## src/rtl/mill_modif_enc.sv

```systemverilog
// Modified Miller encoder for the reader-to-card link at 106 kb/s.
// NRZ-L bits arrive over a valid/ready handshake. Each bit is encoded as one
// ETU-long symbol (X, Y or Z) on out_pause. SOC and EOC framing is added
// around the data bits automatically.
module mill_modif_enc #(
  parameter int ETU_CLKS   = 32,
  parameter int PAUSE_CLKS = 8,
  parameter int CNT_W      = 5
) (
  input  logic clk,
  input  logic in_PoR,
  input  logic in_start,
  input  logic in_valid,
  input  logic in_bit,
  input  logic in_last,
  output logic out_ready,
  output logic out_pause,
  output logic out_busy,
  output logic out_underrun
);

  typedef enum logic [2:0] {
    ST_IDLE = 3'd0,
    ST_SOC  = 3'd1,
    ST_DATA = 3'd2,
    ST_EOC0 = 3'd3,
    ST_EOCY = 3'd4
  } state_t;

  typedef enum logic [1:0] {
    SYM_X = 2'd0,
    SYM_Y = 2'd1,
    SYM_Z = 2'd2
  } sym_t;

  localparam logic [CNT_W-1:0] CNT_LAST    = CNT_W'(ETU_CLKS - 1);
  localparam logic [CNT_W-1:0] CNT_HALF    = CNT_W'(ETU_CLKS / 2);
  localparam logic [CNT_W-1:0] CNT_X_END   = CNT_W'(ETU_CLKS / 2 + PAUSE_CLKS);
  localparam logic [CNT_W-1:0] CNT_Z_END   = CNT_W'(PAUSE_CLKS);
  localparam logic [CNT_W-1:0] CNT_ZERO    = CNT_W'(0);
  localparam logic [CNT_W-1:0] CNT_ONE     = CNT_W'(1);

  // A logic 1 is always X; a logic 0 is Y after a 1 and Z after a 0.
  function automatic sym_t map_sym(input logic bit_v, input logic prev_v);
    sym_t s;
    if (bit_v) begin
      s = SYM_X;
    end else if (prev_v) begin
      s = SYM_Y;
    end else begin
      s = SYM_Z;
    end
    return s;
  endfunction

  // Pause window of a symbol at a given position inside its ETU.
  function automatic logic pause_of(input sym_t s, input logic [CNT_W-1:0] c);
    logic p;
    case (s)
      SYM_X:   p = (c >= CNT_HALF) && (c < CNT_X_END);
      SYM_Z:   p = (c < CNT_Z_END);
      SYM_Y:   p = 1'b0;
      default: p = 1'b0;
    endcase
    return p;
  endfunction

  state_t           state_r, state_s;
  sym_t             sym_r, sym_s;
  logic [CNT_W-1:0] cnt_r, cnt_s;
  logic             prev_r, prev_s;
  logic             last_acc_r, last_acc_s;
  logic             ready_r, ready_s;
  logic             pause_r, pause_s;
  logic             busy_r, busy_s;
  logic             underrun_r, underrun_s;
  logic             wrap_s;

  // Next-state, symbol selection and handshake decode for the frame FSM.
  always_comb begin
    state_s    = state_r;
    sym_s      = sym_r;
    cnt_s      = cnt_r;
    prev_s     = prev_r;
    last_acc_s = last_acc_r;
    underrun_s = 1'b0;
    wrap_s     = (cnt_r == CNT_LAST);

    case (state_r)
      ST_IDLE: begin
        cnt_s = CNT_ZERO;
        if (in_start) begin
          // SOC is a Z and leaves the encoder as if a 0 had been sent.
          state_s    = ST_SOC;
          sym_s      = SYM_Z;
          prev_s     = 1'b0;
          last_acc_s = 1'b0;
        end else begin
          state_s = ST_IDLE;
        end
      end
      ST_SOC, ST_DATA: begin
        cnt_s = wrap_s ? CNT_ZERO : (cnt_r + CNT_ONE);
        if (wrap_s) begin
          if (last_acc_r) begin
            // Final bit has been sent: EOC starts with a logic 0.
            state_s = ST_EOC0;
            sym_s   = map_sym(1'b0, prev_r);
            prev_s  = 1'b0;
          end else if (in_valid) begin
            state_s    = ST_DATA;
            sym_s      = map_sym(in_bit, prev_r);
            prev_s     = in_bit;
            last_acc_s = in_last;
          end else begin
            // Nothing offered when a bit was due: close the frame cleanly.
            underrun_s = 1'b1;
            state_s    = ST_EOC0;
            sym_s      = map_sym(1'b0, prev_r);
            prev_s     = 1'b0;
          end
        end else begin
          state_s = state_r;
        end
      end
      ST_EOC0: begin
        cnt_s = wrap_s ? CNT_ZERO : (cnt_r + CNT_ONE);
        if (wrap_s) begin
          state_s = ST_EOCY;
          sym_s   = SYM_Y;
        end else begin
          state_s = ST_EOC0;
        end
      end
      ST_EOCY: begin
        cnt_s = wrap_s ? CNT_ZERO : (cnt_r + CNT_ONE);
        if (wrap_s) begin
          state_s = ST_IDLE;
        end else begin
          state_s = ST_EOCY;
        end
      end
      default: begin
        state_s = ST_IDLE;
        cnt_s   = CNT_ZERO;
      end
    endcase

    // Outputs are registered, so they are decoded from the next-cycle values.
    ready_s = (cnt_s == CNT_LAST) && !last_acc_s &&
              ((state_s == ST_SOC) || (state_s == ST_DATA));
    busy_s  = (state_s != ST_IDLE);
    // One clock of latency from the decoded count to the pause output.
    pause_s = (state_r != ST_IDLE) && pause_of(sym_r, cnt_r);
  end

  // State, counter and registered outputs; reset drops the pause at once.
  always_ff @(posedge clk or negedge in_PoR) begin
    if (!in_PoR) begin
      state_r    <= ST_IDLE;
      sym_r      <= SYM_Y;
      cnt_r      <= CNT_ZERO;
      prev_r     <= 1'b0;
      last_acc_r <= 1'b0;
      ready_r    <= 1'b0;
      pause_r    <= 1'b0;
      busy_r     <= 1'b0;
      underrun_r <= 1'b0;
    end else begin
      state_r    <= state_s;
      sym_r      <= sym_s;
      cnt_r      <= cnt_s;
      prev_r     <= prev_s;
      last_acc_r <= last_acc_s;
      ready_r    <= ready_s;
      pause_r    <= pause_s;
      busy_r     <= busy_s;
      underrun_r <= underrun_s;
    end
  end

  assign out_ready    = ready_r;
  assign out_pause    = pause_r;
  assign out_busy     = busy_r;
  assign out_underrun = underrun_r;

endmodule

```

## config.mk

```make
export PLATFORM = asap7
export DESIGN_NAME = mill_modif_enc
export DESIGN_NICKNAME = d
export VERILOG_FILES = /design/src/rtl/mill_modif_enc.sv
export SDC_FILE = /design/constraint.sdc
export NUM_CORES = 1
export LEC_CHECK = 0
export BUFFER_PORTS_ARGS = -buffer_cell BUFx2_ASAP7_75t_R
export CAP_MARGIN = 15
export CORE_UTILIZATION = 55
export CORNER = TC
export DETAILED_ROUTE_END_ITERATION = 7
export PLACE_DENSITY = 0.85
export SLEW_MARGIN = 20
export SYNTH_ARGS = -nofsm -noshare
export SYNTH_HDL_FRONTEND = slang
export SYNTH_SLANG_ARGS = --single-unit
```

## constraint.sdc

```tcl
# times in ps, capacitances in fF
create_clock -name clk -period 349 [get_ports clk]
set_clock_uncertainty 5 [all_clocks]
set_input_delay 17.45 -clock clk [delete_from_list [all_inputs] [get_ports clk]]
set_output_delay 17.45 -clock clk [all_outputs]
set_load 1 [all_outputs]
```

# Word-level counts from Yosys, hierarchy flattened
# Cells that the tools add are included.
[totals]
reg_bits = 16
latch_bits = 0
ram_bits = 0
mem_bits_ro = 0
input_bits = 6
out_inout_bits = 4
wordCells = 73
n_memories = 0
[classes]
add_sub_neg = 1
mul = 0
n_div = 0
n_lt_le_gt_ge = 3
n_eq_ne = 12
shifts = 0
n_mux = 32
n_bitwise = 0
reduce_logical = 16
[op_table]
columns = ["op", "count"]
rows = [
  ["two-way mux 1 bit", 15],
  ["two-way mux 2 bit", 7],
  ["one-hot mux 3 bit (4 select lines)", 1],
  ["equality test 5 bit (second input constant)", 2],
  ["two-way mux 5 bit", 2],
  ["equality test 3 x 2 -> 1 bit (second input constant)", 3],
  ["two-way mux 3 bit", 3],
  ["nonzero test 3 bit", 3],
  ["equality test 3 x 1 -> 1 bit (second input constant)", 2],
  ["inequality test 2 bit (second input constant)", 3],
  ["one-hot mux 1 bit (2 select lines)", 3],
  ["one-hot mux 2 bit (3 select lines)", 1],
  ["adder 5 x 1 -> 5 bit (second input constant)", 1],
  [">= comparator 5 bit (second input constant)", 1],
  ["less-than comparator 5 x 4 -> 1 bit (second input constant)", 1],
  ["less-than comparator 5 bit (second input constant)", 1],
  ["logical AND 1 bit", 4],
  ["AND reduction 4 bit", 1],
  ["OR reduction 4 bit", 1],
  ["equality test 3 bit (second input constant)", 1],
  ["logical NOT 3 bit", 1],
  ["AND reduction 3 bit", 1],
  ["equality test 2 bit (second input constant)", 1],
  ["logical NOT 2 bit", 1],
  ["4 further kinds", 4],
]

# Logic depth before layout (Yosys ltp)
# Gate-level depths: netlist of run 1.
[depth]
depth_word = 7
depth_mapped = 6
depth_no_buf = 4

# Worst setup path after synthesis of run 1
# Ideal clock, no wire load.
[synth_timing]
path_kind = "register to register"
startpoint = "register cnt_r[0]"
endpoint = "register ready_r, in the netlist out_ready"
setup_time_ps = 27.5
arrival_ps = 237.2
t_required_ps = 316.5
slack_ps = 79.4
stages_incl_launch_ff = 7
n_path_buf = 2
cell_sequence = "DFFASRHQNx1 -> OR5x1 -> BUFx6f -> OA211x2 -> AO21x1 -> BUFx6f -> AOI221x1"
[synth_between]
elab_chain_len = 6
elab_cells_between_ends = 17
cone_classes = "add/sub: 1; eq/ne: 4; mux: 8; reduce/logical: 4"
[synth_rtl]
columns = ["element", "line_no", "rtl"]
rows = [
  ["start, declared", "70", "logic [CNT_W-1:0] cnt_r, cnt_s;"],
  ["start signal, assigned", "172", "cnt_r <= cnt_s;"],
  ["equality test 5 bit (*)", "87", "wrap_s = (cnt_r == CNT_LAST);"],
  ["two-way mux 3 bit (on tied branches)", "128, 104", ""],
  ["one-hot mux 3 bit (4 select lines) (*)", "89", "case (state_r)"],
  ["via state_s[1]", "68", "state_t state_r, state_s;"],
  ["equality test 3 x 1 -> 1 bit / equality test 3 x 2 -> 1 bit (equally long branches)", "151", "((state_s == ST_SOC) || (state_s == ST_DATA));"],
  ["logical OR 1 bit (*)", "151", ""],
  ["logical AND 1 bit (*)", "150", "ready_s = (cnt_s == CNT_LAST) && !last_acc_s &&"],
  ["via ready_s", "73", "logic ready_r, ready_s;"],
  ["end signal, assigned", "175", "ready_r <= ready_s;"],
  ["end, declared", "73", ""],
]
# The timed path passes the listed nets; every way through them passes the cells marked *.
# A chain may end at the register's enable or synchronous reset.

# Final worst setup path of run 1
[layout_timing]
startpoint = "register cnt_r[0]"
endpoint = "register busy_r, in the netlist out_busy"
[layout_between]
elab_chain_len = 4
elab_cells_between_ends = 6
cone_classes = "eq/ne: 1; mux: 4; reduce/logical: 1"
[layout_rtl]
columns = ["element", "line_no", "rtl"]
rows = [
  ["equality test 5 bit (*)", "87", ""],
  ["two-way mux 3 bit (on tied branches)", "128, 104, 137", ""],
  ["one-hot mux 3 bit (4 select lines) (*)", "89", ""],
  ["nonzero test 3 bit (*)", "152", "busy_s = (state_s != ST_IDLE);"],
  ["via busy_s", "75", "logic busy_r, busy_s;"],
  ["end signal, assigned", "177", "busy_r <= busy_s;"],
  ["end, declared", "75", ""],
]
# Marks and branches as above.

==> flow_results.org, run 1 <==
** Layout
- Final instance area :: 15.7 um2
- Counting the fill cells in the layout gives 107.
- Of the cells placed in the final design, the portion with a size suffix greater than 1 is 32.8%.
- Total number of nets in the final design :: 123
- Area overhead of the layout relative to synthesis :: 19.4%
- N_diodes :: 0

** Placed design
- HPWL after DPL :: 156 um
- Port bufs :: 9
- Routability-driven placement finished with a final weighted congestion of 0.498.
- Setup Slack @ Placement :: 74.1 ps
- Total cell area at the placement stage :: 15.0 um2

** Worst setup path
- Worst Setup End Kind :: flop
- The endpoint identified for the worst register-to-register timing path is out_busy$_DFF_PN0_.
- Largest fanout on the critical path :: 8
- Highest cell delay on the worst timing path :: 85 ps
- Arrival time of the worst setup path :: 313 ps
- Walking the worst path, the cells encountered are OR5x1 -> OA211x2 -> AO21x1 -> OR3x2.
- Worst r2r path cells :: 4
- Slowest CP cell :: DFFASRHQNx1_ASAP7_75t_R
- Slack of the worst reg-to-reg path :: 74 ps
- STA classifies the critical path startpoint as a flop.
- WS Path Type :: flop to flop
- Endpoint required time on the critical path :: 386 ps
- Startpoint of the worst register-to-register path :: cnt_r[0]$_DFF_PN0_

** Clocking
- After clock tree synthesis, the clock-pin slew on the worst setup and hold paths is 28 ps.
- Clock Tree Buf Depth :: 2
- The tree is rooted in a BUFx2_ASAP7_75t_R.
- Clock network latency to the later pin of the worst-skew pair :: 43 ps
- TritonCTS built the clock tree.
- CTS built an H-tree with a depth of 1.
- Num CTS Buffers :: 3
- CTS saw 16 sinks.

** Global route
- Largest net degree at the start of global routing :: 17
- Vias in the first global route :: 845
- Across every metal layer, demand over resource in global routing totals 5.57%.
- The first global-routing pass estimated 350 um of wire.
- Total congestion overflow :: 0

** Route
- The detailed router placed 880 vias in this run.
- Dividing the detail-routed via count by the number of cells gives 5.87.
- Residual DRC count :: 0
- DRT Pass-1 Iters :: 3
- First DRT Iteration DRCs :: 29
- Post-Route WL :: 205 um
- Post-detailed-route count of antenna-violating nets :: 0
- After detailed routing, the average wire length per cell comes to 1.37 um.

** Power and ir drop
- Logic gate share of total power :: 44.9%
- Largest vdd supply drop :: 6.50 mV
- Net switching is 36.8% of the power.
- Registers are responsible for 40.9% of the overall power.
- Power per standard cell area :: 15700 mW/mm2
- Clk network pwr share :: 14.2%
- The internal portion of the total power is 156 uW.
- For this design the total switching power over the nets is 90.8 uW.
- LEAKAGE :: 10.2 nW

** Min path
- The path class of the tightest hold or removal check is input port to async pin.

** Synthesis
- After synthesis the cells add up to 13.2 um2.
- The largest total area in the synthesized netlist belongs to DFFASRHQNx1_ASAP7_75t_R.
- Part of the Yosys area used for sequential elements :: 46.0%
- In this run, synthesis produced a sequential element count of 16.
- Top-area cell type share of the netlist area :: 46.0%
- Sorting the synthesized cells by area gives the leading types as DFFASRHQNx1_ASAP7_75t_R, AND2x2_ASAP7_75t_R, INVx1_ASAP7_75t_R.
- Average size of a mapped cell :: 0.150 um2
- Total of warnings raised by yosys :: 1
- For this run, the leading register cell type out of synthesis is DFFASRHQNx1_ASAP7_75t_R.
- Unique masters post-synth :: 31
- Counting flops with an async set or reset pin after synthesis yields a share of 100%.
- Synthesis produced 88 cells.

** Die
- Placeable core area :: 22.3 um2
- Die outline height :: 6.90 um
- 10 I/O pins were placed.
- Floorplan die area :: 47.5 um2
- Row generation in the floorplan step produced 17 rows.
- The die is 6.90 um wide.
- The initial utilization of the core area, before any placement, comes to 59.1%.

** Timing
- Maximum frequency from static timing analysis :: 3630 MHz
- Setup total negative slack on the finished layout was measured at 0 ps.
- Hold is met by 0.962 ps.
- Pin slew with the least headroom to its limit :: 72.8 ps
- Setup violations remaining at the end of the flow were counted as 0.
- Fin. Hold Viols :: 0
- Normalized max-slew margin :: 77.2%
- After layout, the minimum clock period comes to 275 ps.
- In the finished design, the share of the clock period the worst path needs comes to 78.9%.
- The number of max-slew violations in the final report is 0.
- Final worst setup slack :: 73.5 ps
- RSZ-0062 raised after global routing :: false

** Run status
- Outcome :: completed

** Flow run
- The tool flagged a number of max-cap violations equal to 0.
==> cell usage in the layout, fill, tap and decap left out, types with 4 or more instances in the layout <==
master / instances
AND3x1_ASAP7_75t_R: 4
AO21x1_ASAP7_75t_R: 4
INVx1_ASAP7_75t_R: 13
BUFx2_ASAP7_75t_R: 16
TIEHIx1_ASAP7_75t_R: 16
AND2x2_ASAP7_75t_R: 8
NAND2x1_ASAP7_75t_R: 6
DFFASRHQNx1_ASAP7_75t_R: 16
==> area by class of cell <==
class / instances / area, um2 / area share (%)
flip-flops and latches: 16 / 6.07 / 38.6
multi-input cells: 54 / 6.07 / 38.6
well taps: 34 / 0.991 / 6.30
repair buffers: 13 / 0.948 / 6.02
tie cells: 16 / 0.700 / 4.45
inverters: 13 / 0.569 / 3.61
clock buffers: 4 / 0.394 / 2.50
==> routing by layer <==
layer  routed length (um)  track usage (%)  up-vias
M6                      0                0        0
M2                     74             11.4      476
M3                    103             11.8       57
M7                      0                0        -
M1                      -                -      339
M5                      9             2.28        0
M4                     18             1.63        8
==> critical path: cells and delay by family, from the launching register on <==
kind | cells | cell delay, ps
AOI/OAI and AO/OA | 2 | 73
DFF | 1 | 85
and+or+nand+nor | 2 | 110
==> what timing repair did <==
action	in CTS	in global routing
endpoints found under the hold margin	19	0
setup buffers	0	0
resized for setup	0	0
hold buffers	4	0
==> kinds of logic (layout without fill, tap and decap cells) <==
kind of cell               count (synthesis)  after routing  synth area share [%]
AOI/OAI and AO/OA                         18             18                  18.0
DFF                                       16             16                  46.0
xor gates and xnor gates                   4              4                  4.87
and+or+nand+nor                           31             31                  22.1
buffers and inverters                     17             30                  7.63
adders and majority gates                  1              1                 0.996
other                                      1             16                 0.332
==> metrics by stage <==
step / utilization [%] / std cells / power (mW)
final: 70.5 / 150 / 0.247
after global routing: 70.5 / 150 / 0.256
after CTS: 70.5 / 150 / 0.247
after detailed placement: 67.5 / 142 / 0.212
after global placement: 67.5 / 142 / 0.210
after floorplan: - / 103 / 0.200
==> registers in the layout (all words and copies together) (netlist names) <==
signal and count:
cnt_r 5, last_acc_r 1, out_busy 1, out_pause 1, out_ready 1, out_underrun 1
prev_r 1, state_r 3, sym_r 2
==> Yosys cell counts (3+ instances only) <==
cell	number
DFFASRHQNx1_ASAP7_75t_R	16
INVx1_ASAP7_75t_R	13
AND2x2_ASAP7_75t_R	8
NAND2x1_ASAP7_75t_R	6
AND3x1_ASAP7_75t_R	4
AO21x1_ASAP7_75t_R	4
AND4x1_ASAP7_75t_R	3
OR4x1_ASAP7_75t_R	3
XOR2x2_ASAP7_75t_R	3
==> how the worst max path moves through the flow <==
stage / start / end / slack, ps / cells past startpoint
6_report: cnt_r[0]$_DFF_PN0_ / out_busy$_DFF_PN0_ / 74 / 4
5_1_grt: cnt_r[0]$_DFF_PN0_ / out_busy$_DFF_PN0_ / 68 / 4
4_1_cts: cnt_r[0]$_DFF_PN0_ / out_busy$_DFF_PN0_ / 74 / 4
3_5_place_dp: cnt_r[0]$_DFF_PN0_ / out_ready$_DFF_PN0_ / 74 / 4
3_3_place_gp: cnt_r[0]$_DFF_PN0_ / out_ready$_DFF_PN0_ / 79 / 4
2_1_floorplan: cnt_r[0]$_DFF_PN0_ / out_ready$_DFF_PN0_ / 79 / 6
==> power groups by stage <==
stage	Clock (mW)	Combinational (mW)	Sequential, mW
after floorplan	0	0.101	0.0988
after global placement	0	0.108	0.102
after detailed placement	0	0.110	0.103
after CTS	0.0353	0.111	0.101
after global routing	0.0371	0.116	0.103
final	0.0350	0.111	0.101
Note: power is estimated with default switching activity, not from simulation.
==> run 2: changes to the inputs <==
- ABC_AREA: not set -> 1
- CORE_UTILIZATION: 55 -> 53
- clock period: 349 -> 250 ps (I/O delays scaled with it)
==> run 2 against run 1 <==
Against the previous run: synthesized cell count increased by 15%; non-clock buffer count rose by 25; power up 32%; highest routed layer unchanged; critical path type unchanged; via count up 20%; wire length up 34%; area after synthesis rose by 13%; register-to-register slack worse by 69 ps; critical endpoint unchanged; combinational power increased by 56%; die area increased by 12%.
==> flow_results.org, run 2 <==
** Run status
- Outcome :: completed

** Die
- The count of boundary I/O pins came to 10 (unchanged).
- The y dimension of the die was 7.31 um (+6.0%).
- Standard-cell rows :: 19 (+2)
- The placeable core area was 26.9 um2 (+20%).
- The effective utilization at floorplan came to 55.6% (-3.5 points).
- The full die area was 53.4 um2 (+12%).
- The die outline width was 7.31 um (+6.0%).

** Route
- The M4 routed wirelength is 23 um (+28%).
- The count of TritonRoute iterations in the first routing pass came to 4 (+1).
- Wire length the detailed router placed on M2 :: 89 um (+20%)
- The number of DRC violations after detailed routing is 0 (unchanged).
- Routed wire length per instance :: 1.42 um (+3.7%)
- The detailed router's first-iteration violation count came to 10 (-66%).
- Via count :: 1052 (+20%)
- Post-Route WL :: 275 um (+34%)
- Wire length on M3 :: 154 um (+50%)
- Average via count per standard cell :: 5.42 (-7.6%)
- Post-detailed-route count of antenna-violating nets :: 0 (unchanged)

** Clocking
- Num CTS Buffers :: 3 (unchanged)
- The clock tree buffer depth came to 2 (unchanged).
- Total number of H-tree levels :: 1 (unchanged)
- The worst-skew pair later-pin latency is 45 ps (about the same).
- TritonCTS built the clock tree.
- Clock transition time at the flip-flop clock pins of the worst setup and hold paths :: 28 ps (about the same)
- Sinks on the clock net :: 16 (unchanged)
- The root buffer cell chosen for the clock tree is BUFx2_ASAP7_75t_R.

** Layout
- The number of nets in the layout was 163 (+33%).
- Compared with the post-synthesis result, the final layout area differs by 33.8%.
- Register with the most flip-flops :: cnt_r
- The cell area after layout is 20.0 um2 (+27%).
- The number of flip-flops in the largest register was 5 (unchanged).
- Leaving out fill and tap cells, the most frequent cell in the layout is BUFx3_ASAP7_75t_R.
- Fraction of layout cells with a size suffix above 1 :: 42.3% (+9.5 points)
- The post-layout utilization of the core was 74.3% (+3.8 points).
- Most frequent cells in the layout :: BUFx3_ASAP7_75t_R, BUFx2_ASAP7_75t_R, DFFASRHQNx1_ASAP7_75t_R, TIEHIx1_ASAP7_75t_R, INVx1_ASAP7_75t_R
- Fillers :: 119 (+11%)
- Biggest registers after layout :: cnt_r: 5 flops, state_r: 3 flops, sym_r: 2 flops
- N_diodes :: 0 (unchanged)

** Global route
- The remaining global-route overflow is 0 (unchanged).
- First-pass GRT wire length :: 432 um (+23%)
- The largest net degree at the start of global routing was 17 (unchanged).
- Vias in the first global route :: 1054 (+25%)
- The total routing usage reported by global routing is 6.50% (+0.93 points).

** Timing
- The period utilization came to 98.4% (+19 points).
- Worst Hold Margin :: 10.2 ps (+9.28 ps)
- The transition time of the tightest slew-check pin came to 73.4 ps (+0.584 ps).
- Maximum frequency from static timing analysis :: 4070 MHz (+12%)
- Final Setup Violations :: 0 (unchanged)
- The number of max-slew violations in the final report came to 0 (unchanged).
- The headroom to the max-slew limit was 77.1% (-0.18 points).
- Final worst path period need :: 246 ps (-29.6 ps)
- Fin. Hold Viols :: 0 (unchanged)
- RSZ-0062 raised after global routing :: true

** Worst setup path
- Cell type with the highest occurrence count on the critical path :: NOR2x1_ASAP7_75t_R
- Arrival time of the worst setup path :: 267 ps (-46 ps)
- WS Path Type :: flop to flop
- Top delay family on crit path :: simple AND/OR/NAND/NOR gates
- STA classifies the critical path endpoint as a flop.
- Endpoint required time on the critical path :: 271 ps (-115 ps)
- Worst r2r path cells :: 8 (+4)
- Worst path buffer plus inverter count :: 2 (+2)
- The signal on the critical path passes through BUFx3 -> NAND2x2 -> NOR2x1 -> NAND2x1 -> INVx2 -> NOR2x1 -> AND2x2 -> NAND3x1.
- Largest fanout on the critical path :: 4 (-4)
- The delay of the slowest cell on the worst path was 80 ps (-5 ps).
- Slowest CP cell :: DFFASRHQNx1_ASAP7_75t_R
- Total stage count of the critical path :: 8 (+4)
- The worst setup path is launched from a flop.

** Synthesis
- Post-synthesis cell area :: 14.9 um2 (+13%)
- Unique masters post-synth :: 24 (-23%)
- The fraction of the yosys area taken by sequential cells is 40.6% (-5.4 points).
- Largest cells by area after synthesis :: DFFASRHQNx1_ASAP7_75t_R, AOI21x1_ASAP7_75t_R, NAND2x1_ASAP7_75t_R
- The count of mapped cells out of synthesis came to 101 (+15%).
- The number of synthesized register bits is 16 (unchanged).
- Dominant cell type by area after synthesis :: DFFASRHQNx1_ASAP7_75t_R
- The share of flip-flops with an asynchronous set or reset after synthesis is 100% (unchanged).
- In the synthesized netlist the dominant register cell turns out to be DFFASRHQNx1_ASAP7_75t_R.
- The share of Yosys cell area claimed by the top area cell type came to 40.6% (-5.4 points).
- Average size of a mapped cell :: 0.148 um2 (-1.3%)
- Cell types with the highest counts after synthesis :: DFFASRHQNx1_ASAP7_75t_R, INVx1_ASAP7_75t_R, NAND2x1_ASAP7_75t_R
- By instance count, the leading cell after synthesis is DFFASRHQNx1_ASAP7_75t_R.
- Total of warnings raised by yosys :: 1 (unchanged)

** Power and ir drop
- Logic gate share of total power :: 53.1% (+8.2 points)
- P_int :: 192 uW (+23%)
- The static leakage power came to 15.2 nW (+49%).
- Power dissipated by switching net loads :: 134 uW (+48%)
- The share of total power in sequential cells was 31.5% (-9.4 points).
- The net switching fraction of the power is 41.1% (+4.3 points).
- The clock share of power came to 15.4% (+1.2 points).
- The maximum ir drop on the vdd rail was 6.60 mV (+1.6%).
- Power per standard cell area :: 16300 mW/mm2 (+4.2%)

** Placed design
- Port bufs :: 9 (unchanged)
- The HPWL after detailed placement came to 192 um (+23%).
- The routability congestion estimate is 0.479 (-3.8%).
- Total cell area at the placement stage :: 18.1 um2 (+20%)

** Min path
- Hold path cells :: 4
- Worst min path class :: input port to flop

** Flow run
- Reported max-cap violation count :: 0 (unchanged)
## run 2: repair_timing
item / in CTS / in global routing
gates resized for setup: 0 / 2
endpoints found under the hold margin: 18 / 0
setup buffers: 3 / 8
pin swaps: 0 / 4
endpoints found under the setup margin: 2 / 5
hold buffers: 6 / 0
## run 2: worst paths after layout
check,from,to,slack [ps]
max,state_r[1]$_DFF_PN0_,out_busy$_DFF_PN0_,4
min,in_bit,prev_r$_DFFE_PN0P_,10
max reg2reg,state_r[1]$_DFF_PN0_,out_busy$_DFF_PN0_,4
min reg2reg,sym_r[1]$_DFFE_PN0P_,sym_r[1]$_DFFE_PN0P_,54
max in group asynchronous,in_PoR,sym_r[0]$_DFFE_PN1P_,181
min in group asynchronous,in_PoR,out_busy$_DFF_PN0_,11
## run 2: final cells by class
cell class | instances | area (um2) | share of cell area (%)
Clock buffer | 4 | 0.394 | 1.97
Inverter | 20 | 1.04 | 5.18
Multi-Input combinational cell | 62 | 7.51 | 37.6
Sequential cell | 16 | 6.07 | 30.4
Tap cell | 38 | 1.11 | 5.55
Tie cell | 16 | 0.700 | 3.50
Timing Repair Buffer | 38 | 3.16 | 15.8
## run 2: tightest hold or removal path, delay by kind of cell
family                 cells  cell delay [ps]
buffers and inverters      1               15
AOI/OAI and AO/OA          1               10
and+or+nand+nor            2               39
## run 2: per-stage QoR
step	setup WS, ps	setup TNS (ps)	total power, mW	std cells
3_3_place_gp	4.48	0	0.250	173
6_report	4.09	0	0.326	194
3_5_place_dp	-2.42	-3.44	0.256	173
4_1_cts	0.453	0	0.309	186
2_1_floorplan	-4.05	-5.34	0.221	116
5_1_grt	-3.80	-9.80	0.338	194
## run 2: cells by family (layout without fill, tap and decap cells)
kind of cell / count (synthesis) / after routing / share of synthesized area, %
AO/OA/AOI/OAI: 18 / 18 / 13.6
flip-flops: 16 / 16 / 40.6
XOR/XNOR: 3 / 3 / 3.22
buffers and inverters: 22 / 62 / 8.79
AND/OR/NAND/NOR: 41 / 41 / 33.5
other: 1 / 16 / 0.293
## run 2: power by group through the flow
stage               Clock (mW)  Combinational (mW)  Sequential, mW
floorplan                    0               0.120           0.101
finish                  0.0502               0.173           0.103
global placement             0               0.146           0.104
global route            0.0542               0.180           0.104
CTS                     0.0503               0.156           0.103
detailed placement           0               0.150           0.105
## run 2: per-layer routing
| metal | global-route usage, % | part of all wire, % | up-vias |
|---|---|---|---|
| M5 | 2.33 | 2.9 | 0 |
| M1 | - | - | 406 |
| M3 | 14.9 | 56 | 60 |
| M7 | 0 | 0 | - |
| M6 | 0 | 0 | 0 |
| M4 | 1.62 | 8.4 | 10 |
| M2 | 12.6 | 32 | 576 |
==> run 3: changes to the inputs <==
- CAP_MARGIN: 15 -> 40
- CORE_UTILIZATION: 53 -> 30
- PLACE_DENSITY: 0.85 -> 0.58
==> run 3 against run 2 <==
Against the previous run: non-clock buffer count shrank 1; first-iteration DRC count grew 20%; clock power grew 3%; sequential share of layout area shrank 0.57 points; core utilization shrank 31 points; register-to-register slack lost 2 ps; via count shrank 8.3%; global-route usage shrank 2.3 points.
==> flow_results.org, run 3 (synthesized netlist as in run 2, its figures left out) <==
** Layout
- Most common cell after layout, fill and taps aside :: BUFx3_ASAP7_75t_R
- The register area was 6.07 um2 (unchanged).
- Compared with the post-synthesis result, the final layout area differs by 36.3%.
- Total number of nets in the final design :: 162 (-0.61%)
- Fillers :: 237 (+99%)
- The share of layout cells above drive strength 1 is 41.3% (-1.0 points).
- The largest registers in the layout are cnt_r: 5 flops, state_r: 3 flops, sym_r: 2 flops.
- The number of flip-flops in the largest register came to 5 (unchanged).
- cnt_r holds more flip-flops than any other register.
- The post-layout utilization of the core came to 43.0% (-31 points).
- Most frequent cells in the layout :: BUFx3_ASAP7_75t_R, BUFx2_ASAP7_75t_R, DFFASRHQNx1_ASAP7_75t_R, TIEHIx1_ASAP7_75t_R, INVx1_ASAP7_75t_R
- The count of inserted antenna diode cells is 0 (unchanged).
- Non-filler instance count after layout :: 205 (+5.7%)
- Area occupied by multi-input gates :: 7.51 um2 (unchanged)
- Final instance area :: 20.4 um2 (+1.9%)

** Global route
- First-pass GRT wire length :: 421 um (-2.5%)
- The remaining global-route overflow is 0 (unchanged).
- Largest net degree at the start of global routing :: 17 (unchanged)
- The via count of the first global-routing pass is 934 (-11%).
- The total routing usage reported by global routing is 4.18% (-2.3 points).

** Clocking
- Sinks on the clock net :: 16 (unchanged)
- Clock transition time at the flip-flop clock pins of the worst setup and hold paths :: 31 ps (+3 ps)
- The root buffer cell chosen for the clock tree is BUFx2_ASAP7_75t_R.
- Clock Tree Buf Depth :: 2 (unchanged)
- Total number of H-tree levels :: 1 (unchanged)
- Clock network latency to the later pin of the worst-skew pair :: 45 ps (about the same)
- The number of buffers inserted during clock tree synthesis came to 3 (unchanged).
- The post-CTS resize count was 0 (unchanged).
- TritonCTS clock tree :: built

** Worst setup path
- Largest fanout on the critical path :: 5 (+1)
- The worst register-to-register path begins at state_r[0]$_DFF_PN0_.
- The worst setup path is captured at a flop.
- Highest cell delay on the worst timing path :: 84 ps (+3 ps)
- The slowest stage of the critical path is the DFFASRHQNx1_ASAP7_75t_R cell.
- The critical path in this run is classified as flop to flop.
- Arrival time of the worst setup path :: 273 ps (+6 ps)
- List of cells traversed by the critical path :: BUFx3 -> NAND2x2 -> XOR2x2 -> AOI21x1 -> NAND3x2 -> NOR3x2
- The worst setup path is launched from a flop.
- Endpoint required time on the critical path :: 275 ps (+4 ps)
- The reg2reg setup slack is 2 ps (-2 ps).
- The most critical setup path has its startpoint at state_r[0]$_DFF_PN0_.

** Timing
- The final critical path time including I/O delays and setup was 248 ps (+2.16 ps).
- The final setup violation count came to 0 (unchanged).
- Maximum frequency from static timing analysis :: 4030 MHz (-0.87%)
- The number of max-slew violations in the final report is 0 (unchanged).
- Fin. Hold Viols :: 0 (unchanged)
- The period utilization came to 99.2% (+0.86 points).
- Setup TNS after final layout :: 0 ps (unchanged)
- RSZ-0062 raised after global routing :: true
- Worst Hold Margin :: 4.37 ps (-5.87 ps)
- The transition time of the tightest slew-check pin came to 75.2 ps (+1.80 ps).
- The least setup slack across all paths after layout was 1.94 ps (-2.16 ps).
- Normalized max-slew margin :: 76.5% (-0.56 points)

** Power and ir drop
- Switching part of the total :: 40.7% (-0.45 points)
- Power dissipated by switching net loads :: 129 uW (-3.6%)
- P_int :: 189 uW (-1.8%)
- Sequential share of power :: 32.4% (+0.9 points)
- The clock share of power was 16.2% (+0.8 points).
- The part of the total power dissipated in combinational logic was 51.4% (-1.7 points).
- Post-route total power :: 318 uW (-2.6%)
- The power density normalized to cell area came to 15600 mW/mm2 (-4.4%).
- The maximum ir drop on the vdd rail is 3.12 mV (-53%).
- LEAKAGE :: 15.5 nW (+2.3%)

** Placed design
- The count of buffers inserted at the top-level ports was 9 (unchanged).
- HPWL after DPL :: 199 um (+3.7%)
- Setup Slack @ Placement :: -2.51 ps (-0.0895 ps)
- The placed instance count is 187 (+8.1%).
- Total cell area at the placement stage :: 18.7 um2 (+3.5%)
- The routability congestion estimate was 0.488 (+1.7%).

** Route
- Wire length on M3 :: 126 um (-18%)
- Via count :: 965 (-8.3%)
- M4 routed WL :: 17 um (-26%)
- DRT Pass-1 Iters :: 2 (-2)
- Post-Route WL :: 244 um (-11%)
- The detailed-route vias per instance came to 4.71 (-13%).
- The detailed router's first-iteration violation count was 12 (+2).
- Post-detailed-route count of antenna-violating nets :: 0 (unchanged)
- Wire length the detailed router placed on M2 :: 99 um (+11%)
- The number of DRC violations after detailed routing came to 0 (unchanged).
- Routed wire length per instance :: 1.19 um (-16%)

** Flow run
- Reported max-cap violation count :: 0 (unchanged)

** Run status
- The run finished with clean final reports.

** Die
- Width of the chip :: 9.05 um (+24%)
- The placeable core area is 47.4 um2 (+76%).
- Standard-cell rows :: 25 (+6)
- Floorplan die area :: 82.0 um2 (+54%)
- The count of boundary I/O pins is 10 (unchanged).
- Starting utilization of the core area :: 31.5% (-24 points)
- Die outline height :: 9.05 um (+24%)

** Min path
- The worst hold path belongs to the class input port to flop.
- The startpoint identified for the worst hold timing path is in_bit.
-- run 3: worst paths after layout --
path,endpoint,cells after the start
setup / recovery,out_ready$_DFF_PN0_,6
hold / removal,prev_r$_DFFE_PN0P_,4
setup reg to reg,out_ready$_DFF_PN0_,6
hold reg to reg,sym_r[1]$_DFFE_PN0P_,1
max in group asynchronous,sym_r[0]$_DFFE_PN1P_,4
min in group asynchronous,out_pause$_DFF_PN0_,4
-- run 3: metal layers --
metal	track usage [%]	vias up	share of wire (%)
M6	0	0	0
M3	8.50	24	52
M2	9.04	532	41
M5	0.812	0	0.41
M4	1.96	5	7.0
M1	-	404	-
M7	0	-	0
-- run 3: final cells by class --
cell class,count,share of cell area [%]
Multi-Input combinational cell,62,36.9
Sequential cell,16,29.8
Timing Repair Buffer,37,15.8
Tap cell,50,7.16
Inverter,20,5.01
Tie cell,16,3.44
Clock buffer,4,1.93
-- run 3: power by group through the flow --
stage          sequential [mW]  combinational (mW)  clock, mW
6_report                 0.103               0.163     0.0517
5_1_grt                  0.104               0.172     0.0559
4_1_cts                  0.103               0.155     0.0525
3_5_place_dp             0.106               0.150          0
3_3_place_gp             0.104               0.148          0
2_1_floorplan            0.101               0.120          0
-- run 3: repair_timing --
item,in CTS,in global routing
setup buffers,1,8
pin swaps,0,7
endpoints found under the hold margin,17,0
setup endpoints to repair,1,5
hold buffers,5,0
-- run 3: worst max-delay path, delay by kind of cell (launching register included) --
family	cells	cell delay, ps
flops	1	84
xor+xnor	1	37
compound gates	1	27
simple gates	3	46
buf+inv	1	33
